$ cat src/rtl/mips_ctrl_decoder_if.sv
// ============================================================================
// Module : mips_ctrl_decoder_if
// Brief  : Opcode/funct inputs and registered control outputs of the decoder.
//          CTRL_ILLEGAL_DET_EN adds the illegal_op output.
// Rev    : 1.0  initial release
// ============================================================================
`default_nettype none

interface mips_ctrl_decoder_if #(
   parameter int NUM_SIGNALS = 8
);
   logic [5:0]             ins;
   logic [5:0]             func;
   logic [NUM_SIGNALS-1:0] signals;
   logic [2:0]             ALUOp;
`ifdef CTRL_ILLEGAL_DET_EN
   logic                   illegal_op;

   modport master (output ins, output func, input signals, input ALUOp, input illegal_op);
   modport slave  (input ins, input func, output signals, output ALUOp, output illegal_op);
`else
   modport master (output ins, output func, input signals, input ALUOp);
   modport slave  (input ins, input func, output signals, output ALUOp);
`endif
endinterface

`default_nettype wire

$ cat src/rtl/mips_ctrl_decoder.sv
// ============================================================================
// Module : mips_ctrl_decoder
// Brief  : Registered MIPS main control decoder (opcode/funct -> strobes+ALUOp).
//          Optional macro CTRL_ILLEGAL_DET_EN adds registered illegal_op.
// Rev    : 1.0  initial release
// ============================================================================
`default_nettype none

module mips_ctrl_decoder #(
   parameter int NUM_SIGNALS = 8
) (
   input  wire logic            clk,
   input  wire logic            rst_n,
   mips_ctrl_decoder_if.slave   bus
);
   // Opcodes
   localparam logic [5:0] c_OP_RTYPE = 6'b000000;
   localparam logic [5:0] c_OP_J     = 6'b000010;
   localparam logic [5:0] c_OP_JAL   = 6'b000011;
   localparam logic [5:0] c_OP_BEQ   = 6'b000100;
   localparam logic [5:0] c_OP_BNE   = 6'b000101;
   localparam logic [5:0] c_OP_ADDI  = 6'b001000;
   localparam logic [5:0] c_OP_ADDIU = 6'b001001;
   localparam logic [5:0] c_OP_SLTI  = 6'b001010;
   localparam logic [5:0] c_OP_SLTIU = 6'b001011;
   localparam logic [5:0] c_OP_ANDI  = 6'b001100;
   localparam logic [5:0] c_OP_ORI   = 6'b001101;
   localparam logic [5:0] c_OP_LUI   = 6'b001111;
   localparam logic [5:0] c_OP_LW    = 6'b100011;
   localparam logic [5:0] c_OP_LBU   = 6'b100100;
   localparam logic [5:0] c_OP_LHU   = 6'b100101;
   localparam logic [5:0] c_OP_SB    = 6'b101000;
   localparam logic [5:0] c_OP_SH    = 6'b101001;
   localparam logic [5:0] c_OP_SW    = 6'b101011;

   localparam logic [5:0] c_FN_JR    = 6'b001000;

   // ALU operation classes
   localparam logic [2:0] c_ALU_ADD  = 3'b000;
   localparam logic [2:0] c_ALU_SUB  = 3'b001;
   localparam logic [2:0] c_ALU_RTYP = 3'b010;
   localparam logic [2:0] c_ALU_AND  = 3'b011;
   localparam logic [2:0] c_ALU_OR   = 3'b100;
   localparam logic [2:0] c_ALU_SLT  = 3'b101;
   localparam logic [2:0] c_ALU_SLTU = 3'b110;
   localparam logic [2:0] c_ALU_LUI  = 3'b111;

   // Strobe sets, bit7..bit0 = SignExt RegWrite ALUSrc MemWrite MemtoReg MemRead Branch RegDst
   localparam logic [NUM_SIGNALS-1:0] c_SIG_NONE  = 8'h00;
   localparam logic [NUM_SIGNALS-1:0] c_SIG_RTYPE = 8'h41;
   localparam logic [NUM_SIGNALS-1:0] c_SIG_LOAD  = 8'hEC;
   localparam logic [NUM_SIGNALS-1:0] c_SIG_STORE = 8'hB0;
   localparam logic [NUM_SIGNALS-1:0] c_SIG_BR    = 8'h82;
   localparam logic [NUM_SIGNALS-1:0] c_SIG_IMMS  = 8'hE0;
   localparam logic [NUM_SIGNALS-1:0] c_SIG_IMMZ  = 8'h60;

   logic [NUM_SIGNALS-1:0] w_signals;
   logic [2:0]             w_aluop;
   logic                   w_illegal;

   logic [NUM_SIGNALS-1:0] r_signals;
   logic [2:0]             r_aluop;
   logic                   r_illegal;

   // Plain case with default arms: unknown/X selectors fall to the harmless no-op decode
   always_comb begin
      w_signals = c_SIG_NONE;
      w_aluop   = c_ALU_ADD;
      w_illegal = 1'b0;
      case (bus.ins)
         c_OP_RTYPE: begin
            w_aluop = c_ALU_RTYP;
            if (bus.func != c_FN_JR)
               w_signals = c_SIG_RTYPE;
`ifdef CTRL_ILLEGAL_DET_EN
            case (bus.func)
               6'b100000, 6'b100001, 6'b100100, 6'b100111,
               6'b100101, 6'b101010, 6'b101011, 6'b000000,
               6'b000010, 6'b100010, 6'b100011, 6'b001000: w_illegal = 1'b0;
               default: begin
                  w_illegal = 1'b1;
                  w_signals = c_SIG_NONE;
               end
            endcase
`endif
         end
         c_OP_LW, c_OP_LBU, c_OP_LHU: w_signals = c_SIG_LOAD;
         c_OP_SW, c_OP_SH, c_OP_SB:   w_signals = c_SIG_STORE;
         c_OP_BEQ, c_OP_BNE: begin
            w_signals = c_SIG_BR;
            w_aluop   = c_ALU_SUB;
         end
         c_OP_ADDI, c_OP_ADDIU:       w_signals = c_SIG_IMMS;
         c_OP_SLTI: begin
            w_signals = c_SIG_IMMS;
            w_aluop   = c_ALU_SLT;
         end
         c_OP_SLTIU: begin
            w_signals = c_SIG_IMMS;
            w_aluop   = c_ALU_SLTU;
         end
         c_OP_ANDI: begin
            w_signals = c_SIG_IMMZ;
            w_aluop   = c_ALU_AND;
         end
         c_OP_ORI: begin
            w_signals = c_SIG_IMMZ;
            w_aluop   = c_ALU_OR;
         end
         c_OP_LUI: begin
            w_signals = c_SIG_IMMZ;
            w_aluop   = c_ALU_LUI;
         end
         c_OP_J, c_OP_JAL:            w_signals = c_SIG_NONE;
         default:                     w_illegal = 1'b1;
      endcase
   end

   always_ff @(posedge clk or negedge rst_n) begin
      if (!rst_n) begin
         r_signals <= c_SIG_NONE;
         r_aluop   <= c_ALU_ADD;
         r_illegal <= 1'b0;
      end else begin
         r_signals <= w_signals;
         r_aluop   <= w_aluop;
         r_illegal <= w_illegal;
      end
   end

   assign bus.signals = r_signals;
   assign bus.ALUOp   = r_aluop;
`ifdef CTRL_ILLEGAL_DET_EN
   assign bus.illegal_op = r_illegal;
`else
   logic w_unused;
   assign w_unused = r_illegal;
`endif

endmodule

`default_nettype wire

$ cat src/flat_wrapper.sv
// flat-port wrapper written by rule: the top's interface ports become plain ports
module mips_ctrl_decoder_flat 
#(
   parameter int NUM_SIGNALS = 8
)
  (clk, rst_n, bus_ins, bus_func, bus_signals, bus_ALUOp);
  mips_ctrl_decoder_if #(.NUM_SIGNALS(NUM_SIGNALS)) bus_i ();
  input  wire logic clk;
  input  wire logic rst_n;
  input wire logic [$bits(bus_i.ins)-1:0] bus_ins;
  input wire logic [$bits(bus_i.func)-1:0] bus_func;
  output wire logic [$bits(bus_i.signals)-1:0] bus_signals;
  output wire logic [$bits(bus_i.ALUOp)-1:0] bus_ALUOp;
  assign bus_i.ins = bus_ins;
  assign bus_i.func = bus_func;
  assign bus_signals = bus_i.signals;
  assign bus_ALUOp = bus_i.ALUOp;
  mips_ctrl_decoder #(.NUM_SIGNALS(NUM_SIGNALS)) u_core (.clk(clk), .rst_n(rst_n), .bus(bus_i));
endmodule
$ cat config.mk
export PLATFORM = asap7
export DESIGN_NAME = mips_ctrl_decoder_flat
export DESIGN_NICKNAME = d
export VERILOG_FILES = /design/src/rtl/mips_ctrl_decoder_if.sv /design/src/rtl/mips_ctrl_decoder.sv /design/src/flat_wrapper.sv
export SDC_FILE = /design/constraint.sdc
export NUM_CORES = 1
export LEC_CHECK = 0
export BUFFER_PORTS_ARGS = -buffer_cell BUFx4_ASAP7_75t_R
export CORE_UTILIZATION = 47
export CORNER = TC
export DETAILED_ROUTE_END_ITERATION = 16
export GPL_TIMING_DRIVEN = 0
export PLACE_DENSITY = 0.78
export SLEW_MARGIN = 20
export SYNTH_ARGS = -nofsm -noshare
export SYNTH_HDL_FRONTEND = slang
export SYNTH_SLANG_ARGS = --single-unit
export TNS_END_PERCENT = 10
$ cat constraint.sdc
# times in ps, capacitances in fF
create_clock -name clk -period 200 [get_ports clk]
set_clock_uncertainty 10 [all_clocks]
set_input_delay 40 -clock clk [delete_from_list [all_inputs] [get_ports clk]]
set_output_delay 40 -clock clk [all_outputs]
set_load 5 [all_outputs]
$ cat asap7_excerpts/config.mk
# Some lines of asap7/config.mk
# The design's config.mk overrides what is set with ?=.
export DONT_USE_CELLS          = *x1p*_ASAP7* *xp*_ASAP7*
export DONT_USE_CELLS          += SDF* ICG*
export IO_PLACER_H             ?= M4
export IO_PLACER_V             ?= M5
export PLACE_DENSITY ?= 0.60
export MIN_ROUTING_LAYER       ?= M2
export MIN_CLK_ROUTING_LAYER   ?= M4
export MAX_ROUTING_LAYER       ?= M7
$ cat asap7_excerpts/tech.lef
# Some lines of asap7/lef/asap7_tech_1x_201209.lef
LAYER M1
  TYPE ROUTING ;
  DIRECTION VERTICAL ;
  PITCH 0.036 ;
  WIDTH 0.018 ;
END M1
LAYER M2
  TYPE ROUTING ;
  DIRECTION HORIZONTAL ;
  WIDTH 0.018 ;
  PITCH 0.045 0.036 ;
END M2
LAYER M3
  TYPE ROUTING ;
  DIRECTION VERTICAL ;
  PITCH 0.036 ;
  WIDTH 0.018 ;
END M3
LAYER M4
  TYPE ROUTING ;
  DIRECTION HORIZONTAL ;
  PITCH 0.048 ;
  WIDTH 0.024 ;
END M4
LAYER M5
  TYPE ROUTING ;
  DIRECTION VERTICAL ;
  PITCH 0.048 ;
  WIDTH 0.024 ;
END M5
LAYER M6
  TYPE ROUTING ;
  DIRECTION HORIZONTAL ;
  PITCH 0.064 ;
  WIDTH 0.032 ;
END M6
LAYER M7
  TYPE ROUTING ;
  DIRECTION VERTICAL ;
  PITCH 0.064 ;
  WIDTH 0.032 ;
  TYPE ROUTING ;
  DIRECTION VERTICAL ;
END M7
# Some lines of asap7/lef/asap7sc7p5t_28_R_1x_220121a.lef
SITE asap7sc7p5t
  CLASS CORE ;
  SIZE 0.054 BY 0.270 ;
END asap7sc7p5t
$ cat asap7_excerpts/setRC.tcl
# Some lines of asap7/setRC.tcl
# kohm/um and fF/um, for estimates until the routed wires are extracted.
set_layer_rc -layer M2 -resistance 4.62311E-02 -capacitance 1.84542E-01
set_layer_rc -layer M3 -resistance 3.63251E-02 -capacitance 1.53955E-01
set_layer_rc -layer M4 -resistance 2.03083E-02 -capacitance 1.89434E-01
set_layer_rc -layer M5 -resistance 1.93005E-02 -capacitance 1.71593E-01
set_layer_rc -layer M6 -resistance 1.18619E-02 -capacitance 1.76146E-01
set_layer_rc -layer M7 -resistance 1.25311E-02 -capacitance 1.47030E-01
set_wire_rc -signal -resistance 3.23151E-02 -capacitance 1.73323E-01
set_wire_rc -clock -resistance 5.13971E-02 -capacitance 1.44549E-01
$ cat asap7_excerpts/cells.lib
/* Excerpt of the cell library that the flow read, with its values unchanged. Cells: for some kinds
   of gate, the type with the most instances after synthesis. It also covers part of the worst setup
   path after synthesis. Some of that path's arcs have their delay table, with only the index points
   near the path's slews and loads. Where several tables fit an arc's edges, the slowest sets its
   delay; tables that set no delay on this path are left out. Further tables are examples, with
   their first few index points only. Units and nominal conditions, the same in each file, are given
   once. Other cells, attributes and tables are omitted. */
/* asap7/lib/NLDM/asap7sc7p5t_INVBUF_RVT_TT_nldm_220122.lib.gz */
library (asap7sc7p5t_INVBUF_RVT_TT_nldm_211120) {
  delay_model : table_lookup;
  capacitive_load_unit (1,ff);
  leakage_power_unit : "1pW";
  time_unit : "1ps";
  voltage_unit : "1V";
  input_threshold_pct_fall : 50;
  input_threshold_pct_rise : 50;
  nom_temperature : 25;
  nom_voltage : 0.7;
  output_threshold_pct_fall : 50;
  output_threshold_pct_rise : 50;
  slew_lower_threshold_pct_fall : 10;
  slew_lower_threshold_pct_rise : 10;
  slew_upper_threshold_pct_fall : 90;
  slew_upper_threshold_pct_rise : 90;
  operating_conditions (PVT_0P7V_25C) {
    process : 1;
    temperature : 25;
    voltage : 0.7;
  }
  lu_table_template (delay_template_7x7_x1) {
    variable_1 : input_net_transition;
    variable_2 : total_output_net_capacitance;
  }
  cell (BUFx2_ASAP7_75t_R) {
    area : 0.0729;
    pin (Y) {
      direction : output;
      function : "A";
      max_capacitance : 92.16;
      timing () {
        related_pin : "A";
        timing_sense : positive_unate;
        timing_type : combinational;
        cell_rise (delay_template_7x7_x1) {
          index_1 ("5, 10");
          index_2 ("1.44, 2.88, 5.76, 11.52");
          values ( \
            "17.1391, 20.4947, 26.5415, 38.1179", \
            "18.9382, 22.2233, 28.3809, 39.8884" \
          );
        }
      }
    }
    pin (A) {
      direction : input;
      capacitance : 0.534279;
    }
  }
  cell (INVx1_ASAP7_75t_R) {
    area : 0.04374;
    leakage_power () {
      value : 51.1588;
    }
    pin (Y) {
      direction : output;
      function : "!A";
      max_capacitance : 46.08;
      timing () {
        related_pin : "A";
        timing_sense : negative_unate;
        timing_type : combinational;
        cell_rise (delay_template_7x7_x1) {
          index_1 ("5, 10, 20");
          index_2 ("0.72, 1.44");
          values ( \
            "6.90715, 9.84125", \
            "8.69936, 11.6159", \
            "11.5932, 15.2686" \
          );
        }
      }
    }
    pin (A) {
      direction : input;
      capacitance : 0.619928;
    }
  }
}
/* asap7/lib/NLDM/asap7sc7p5t_OA_RVT_TT_nldm_211120.lib.gz */
library (asap7sc7p5t_OA_RVT_TT_nldm_211120) {
  lu_table_template (delay_template_7x7_x1) {
    variable_1 : input_net_transition;
    variable_2 : total_output_net_capacitance;
  }
  cell (OA21x2_ASAP7_75t_R) {
    area : 0.10206;
    leakage_power () {
      value : 177.822;
    }
    pin (Y) {
      direction : output;
      function : "(A1 * B) + (A2 * B)";
      max_capacitance : 92.16;
      timing () {
        related_pin : "A2";
        timing_sense : positive_unate;
        timing_type : combinational;
        cell_rise (delay_template_7x7_x1) {
          index_1 ("5, 10, 20");
          index_2 ("1.44, 2.88");
          values ( \
            "20.4887, 24.1613", \
            "21.9589, 25.6327", \
            "25.0815, 28.7889" \
          );
        }
      }
    }
    pin (A1) {
      direction : input;
      capacitance : 0.554684;
    }
    pin (A2) {
      direction : input;
      capacitance : 0.584891;
    }
    pin (B) {
      direction : input;
      capacitance : 0.572654;
    }
  }
}
/* asap7/lib/NLDM/asap7sc7p5t_SEQ_RVT_TT_nldm_220123.lib */
library (asap7sc7p5t_SEQ_RVT_TT_nldm_220123) {
  power_lut_template (passive_power_template_7x1) {
    variable_1 : input_transition_time;
  }
  cell (DFFASRHQNx1_ASAP7_75t_R) {
    area : 0.37908;
    leakage_power () {
      value : 288.555;
    }
    pin (QN) {
      direction : output;
      function : "IQN";
      max_capacitance : 46.08;
    }
    pin (CLK) {
      direction : input;
      capacitance : 0.462899;
      internal_power () {
        when : "(!D * !RESETN * !SETN * !QN)";
        rise_power (passive_power_template_7x1) {
          index_1 ("5, 10, 20");
          values ( \
            "0.267014, 0.264108, 0.259228" \
          );
        }
      }
    }
    pin (D) {
      direction : input;
      capacitance : 0.561679;
    }
    pin (RESETN) {
      direction : input;
      capacitance : 0.73979;
    }
    pin (SETN) {
      direction : input;
      capacitance : 1.07945;
    }
    ff (IQN,IQNN) {
      clear : "!SETN";
      clocked_on : "CLK";
      next_state : "!D";
      preset : "!RESETN";
    }
  }
}
/* asap7/lib/NLDM/asap7sc7p5t_SIMPLE_RVT_TT_nldm_211120.lib.gz */
library (asap7sc7p5t_SIMPLE_RVT_TT_nldm_211120) {
  lu_table_template (delay_template_7x7_x1) {
    variable_1 : input_net_transition;
    variable_2 : total_output_net_capacitance;
  }
  cell (AND3x1_ASAP7_75t_R) {
    area : 0.08748;
    leakage_power () {
      value : 100.76;
    }
    pin (Y) {
      direction : output;
      function : "(A * B * C)";
      max_capacitance : 46.08;
    }
    pin (A) {
      direction : input;
      capacitance : 0.589755;
    }
    pin (B) {
      direction : input;
      capacitance : 0.553015;
    }
    pin (C) {
      direction : input;
      capacitance : 0.55229;
    }
  }
  cell (OR3x1_ASAP7_75t_R) {
    area : 0.08748;
    pin (Y) {
      direction : output;
      function : "(A) + (B) + (C)";
      max_capacitance : 46.08;
      timing () {
        related_pin : "C";
        timing_sense : positive_unate;
        timing_type : combinational;
        cell_fall (delay_template_7x7_x1) {
          index_1 ("10, 20");
          index_2 ("0.72, 1.44");
          values ( \
            "29.074, 32.6708", \
            "31.1625, 34.7543" \
          );
        }
      }
    }
    pin (A) {
      direction : input;
      capacitance : 0.591509;
    }
    pin (B) {
      direction : input;
      capacitance : 0.553062;
    }
    pin (C) {
      direction : input;
      capacitance : 0.553348;
    }
  }
  cell (XOR2x2_ASAP7_75t_R) {
    area : 0.16038;
    pin (Y) {
      direction : output;
      function : "(A * !B) + (!A * B)";
      max_capacitance : 92.16;
      timing () {
        related_pin : "A";
        timing_sense : negative_unate;
        timing_type : combinational;
        when : "B";
        cell_fall (delay_template_7x7_x1) {
          index_1 ("20, 40");
          index_2 ("1.44, 2.88, 5.76");
          values ( \
            "30.4971, 33.4898, 38.6542", \
            "34.4458, 37.431, 42.6306" \
          );
        }
      }
    }
    pin (A) {
      direction : input;
      capacitance : 0.920837;
    }
    pin (B) {
      direction : input;
      capacitance : 0.972031;
    }
  }
}
# The excerpt's cells in the synthesized netlist
[synth_cells_by_type] lib_cell="INVx1" n=18 area_um2=0.787
[synth_cells_by_type] lib_cell="DFFASRHQNx1" n=10 area_um2=3.791
[synth_cells_by_type] lib_cell="AND3x1" n=7 area_um2=0.612
[synth_cells_by_type] lib_cell="OA21x2" n=5 area_um2=0.510
[synth_cells_by_type] lib_cell="OR3x1" n=4 area_um2=0.350
[synth_cells_by_type] lib_cell="BUFx2" n=3 area_um2=0.219
[synth_cells_by_type] lib_cell="XOR2x2" n=1 area_um2=0.160
[synth_cells_by_type] lib_cell="other types (10)" n=14 area_um2=1.502
[synth_cells_by_type] lib_cell="total" n=62 area_um2=7.932

# Cell delays on the worst setup path before layout
# Ideal clock, no wire load.
[synth_launch] path_type="input -> register" input_arrival_ps=40.0
[synth_arcs] lib_cell="BUFx2" arc="A to Y" edge_in_out="rise to rise" input_slew_ps=0.0 load_cap_fF=5.64 cell_delay_ps=24.5 t_out_ps=64.5
[synth_arcs] lib_cell="XOR2x2" arc="A to Y" edge_in_out="rise to fall" input_slew_ps=28.4 load_cap_fF=0.96 cell_delay_ps=31.2 t_out_ps=95.6
[synth_arcs] lib_cell="OR3x1" arc="C to Y" edge_in_out="fall to fall" input_slew_ps=10.4 load_cap_fF=0.62 cell_delay_ps=28.7 t_out_ps=124.3
[synth_arcs] lib_cell="INVx1" arc="A to Y" edge_in_out="fall to rise" input_slew_ps=11.4 load_cap_fF=0.58 cell_delay_ps=8.5 t_out_ps=132.8
[synth_arcs] lib_cell="OA21x2" arc="A2 to Y" edge_in_out="rise to rise" input_slew_ps=9.1 load_cap_fF=0.56 cell_delay_ps=19.4 t_out_ps=152.3
[synth_capture] arrival_ps=152.3 required_ps=171.1 setup_slack_ps=18.9

==> impl_results.md <==
* Full die area at about 37 um^2
* Post-synthesis sequential area ratio at 47.79%
* Top-area cell type share of the netlist area at a little under half
* Synthesized flop and latch total at 10
* Max_slew headroom at between 80% and 90%
* CTS buffer count at 3
* Core Footprint at 15.31 um^2
* RSZ-0062 raised after global routing: true
* # rows at 14
* CP Launch Point: u_core.bus.signals[2]
* First-pass GRT wire length at roughly 230 um
* Post-synthesis cell type count at 17
* VDD IR max at between 2 and 3 mV
* Delay-heaviest family, CP: flip-flops
* CTS tree: done
* Power per cell area at 10340 nW/um^2
* Initial Util at approximately half
* Worst Setup Path Type: reg -> out
* Worst Hold Class: in -> async
* Average size of a mapped cell at about 0.13 um^2
* DRC viols at 0
* Post-placement cell area at ~11 um^2
* Crit-path slowest cell: DFFASRHQNx1
* Synth area leader: DFFASRHQNx1
* WL/cell at around 1.0 um
* Slew Viols, Final at 0
* Top-Level Pins at 25
* Util after Layout at 77.81%
* Worst-path fanout max at 2
* Drt first-iter violations at 5
* DRT Pass-1 Iters at 2
* Critical path cell sequence: INVx1 > BUFx3 > BUFx6f
* Hold slack at slightly above 4 ps
* Vias in the first global route at roughly 630
* PortBufs at 22
* Clk sinks at 10
* Clock root buffer master: BUFx2
* Routed WL at roughly 130 um
* Total GRT Usage at approximately 4.9%
* WP data arrival at 146 ps
* Pleak at approximately 9.4 nW
* Final Critical Period at 195.8 ps
* Final TNS setup at 0 ps
* Pre-CTS WS at -7.232 ps
* Main area contributors after synthesis: DFFASRHQNx1, INVx1, AND3x1
* Worst setup SP type: flip-flop
* DR vias/cell at 4.754
* Synthesis Warnings at 1
* Die extent in y at about 6 um
* Fmax at ~5000 MHz
* Fillers at between 80 and 90
* Pin count of the biggest net entering global routing at 11
* Routed Antenna Nets at 0
* Fraction of layout cells with a size suffix above 1 at roughly two fifths
* Status: complete, no violations
* Final Cycle Share at slightly below 100%
* Most common cell after layout, fill and taps aside: BUFx4
* Clock-pin transition on the worst setup and hold timing paths at ~18 ps
* Worst Tran Pin Value at 45.43 ps
* Bufs on Longest Clock Path at 2
* Slowest stage delay, CP at 56 ps
* ANT cells at 0
* Final setup vio count at 0
* Post-route setup slack at between 4 and 5 ps
* Area occupied by multi-input gates at 3.091 um^2
* Fin area at 11.91 um^2
* Req. time, crit path at about 150 ps
* Max H-tree Level at 1
* CP Buf/Inv Count at 3
* Final net count at roughly 110
* Via count at around 600
* Worst setup EP type: primary output
* Netlist area before placement at just under 8 um^2
* Final Hold Viols at 0
* Gpl congestion at a little under 0.5
* Die Width at between 6 and 7 um
* Syn Inst Count at between 60 and 70
* Gr ovfl total at 0
* Register area at between 3 and 4 um^2
* Maxcap violations at 0
* Area grow syn2layout at 50.18%
* Crit path depth at 3
* Most frequent cells in the layout: BUFx4, INVx1, DFFASRHQNx1, TIEHIx1, AND3x1
* HPWL after detailed placement at ~120 um
==> through the flow <==
step	power, mW	std cells
2_1_floorplan	0.05955	71
3_3_place_gp	0.07267	121
3_5_place_dp	0.07303	121
4_1_cts	0.1235	126
5_1_grt	0.1269	126
6_report	0.1231	126
==> timing repair <==
item | CTS | global route
setup buffers | 0 | 0
resized for setup | 2 | 1
hold buffers | 1 | 0
endpoints found under the hold margin | 10 | 0
setup endpoints to repair | 1 | 1
==> state kept, by name, indices dropped and copies added, names as in the netlist <==
signal,flops
u_core.bus.signals,7
u_core.bus.ALUOp,3
==> cells in the mapped netlist <==
cell type and number:
INVx1 18, DFFASRHQNx1 10, AND3x1 7, OA21x2 5, OR3x1 4, AND2x2 3, BUFx2 3, AO21x1 2
NOR2x1 2, AND5x1 1, AND5x2 1, AO22x1 1, NAND2x1 1, OA211x2 1, OR4x1 1, TIEHIx1 1
XOR2x2 1
==> layer usage <==
metal  vias up  routed length, um  global-route usage [%]
M7           -                  0                       0
M6           0                  0                       0
M5           0                  5                   2.913
M4           8                 19                   3.542
M3          32                 67                   11.15
M2         304                 37                   6.445
M1         255                  -                       -
==> path summary, 6_finish.rpt <==
path / end / slack, ps
setup / recovery: bus_signals[3] / 4
hold / removal: u_core.bus.signals[6] / 4
max in group asynchronous: u_core.bus.signals[7] / 161
min in group clk: u_core.bus.signals[1] / 18
==> cell families after synthesis <==
logic type	synth area share [%]
DFF	47.79
AOI/OAI and AO/OA	11.76
buffers and inverters	12.68
other	0.5515
xor gates and xnor gates	2.022
and+or+nand+nor	25.18
==> power breakdown <==
| group | internal [mW] | switching (mW) | leakage, nW |
|---|---|---|---|
| Clock | 0.0319 | 0.0187 | 0.443 |
| Sequential | 0.0385 | 0.000598 | 1.48 |
| Combinational | 0.0165 | 0.0168 | 7.46 |
==> final cells by class <==
| class | count | share of cell area [%] |
|---|---|---|
| plain buffers | 3 | 1.958 |
| clock buffers | 4 | 3.305 |
| inverters | 18 | 6.610 |
| multi-input cells | 30 | 25.95 |
| flip-flops and latches | 10 | 31.82 |
| well taps | 28 | 6.854 |
| tie cells | 10 | 3.672 |
| repair buffers | 23 | 19.83 |
(Power assumes the default switching activity.)
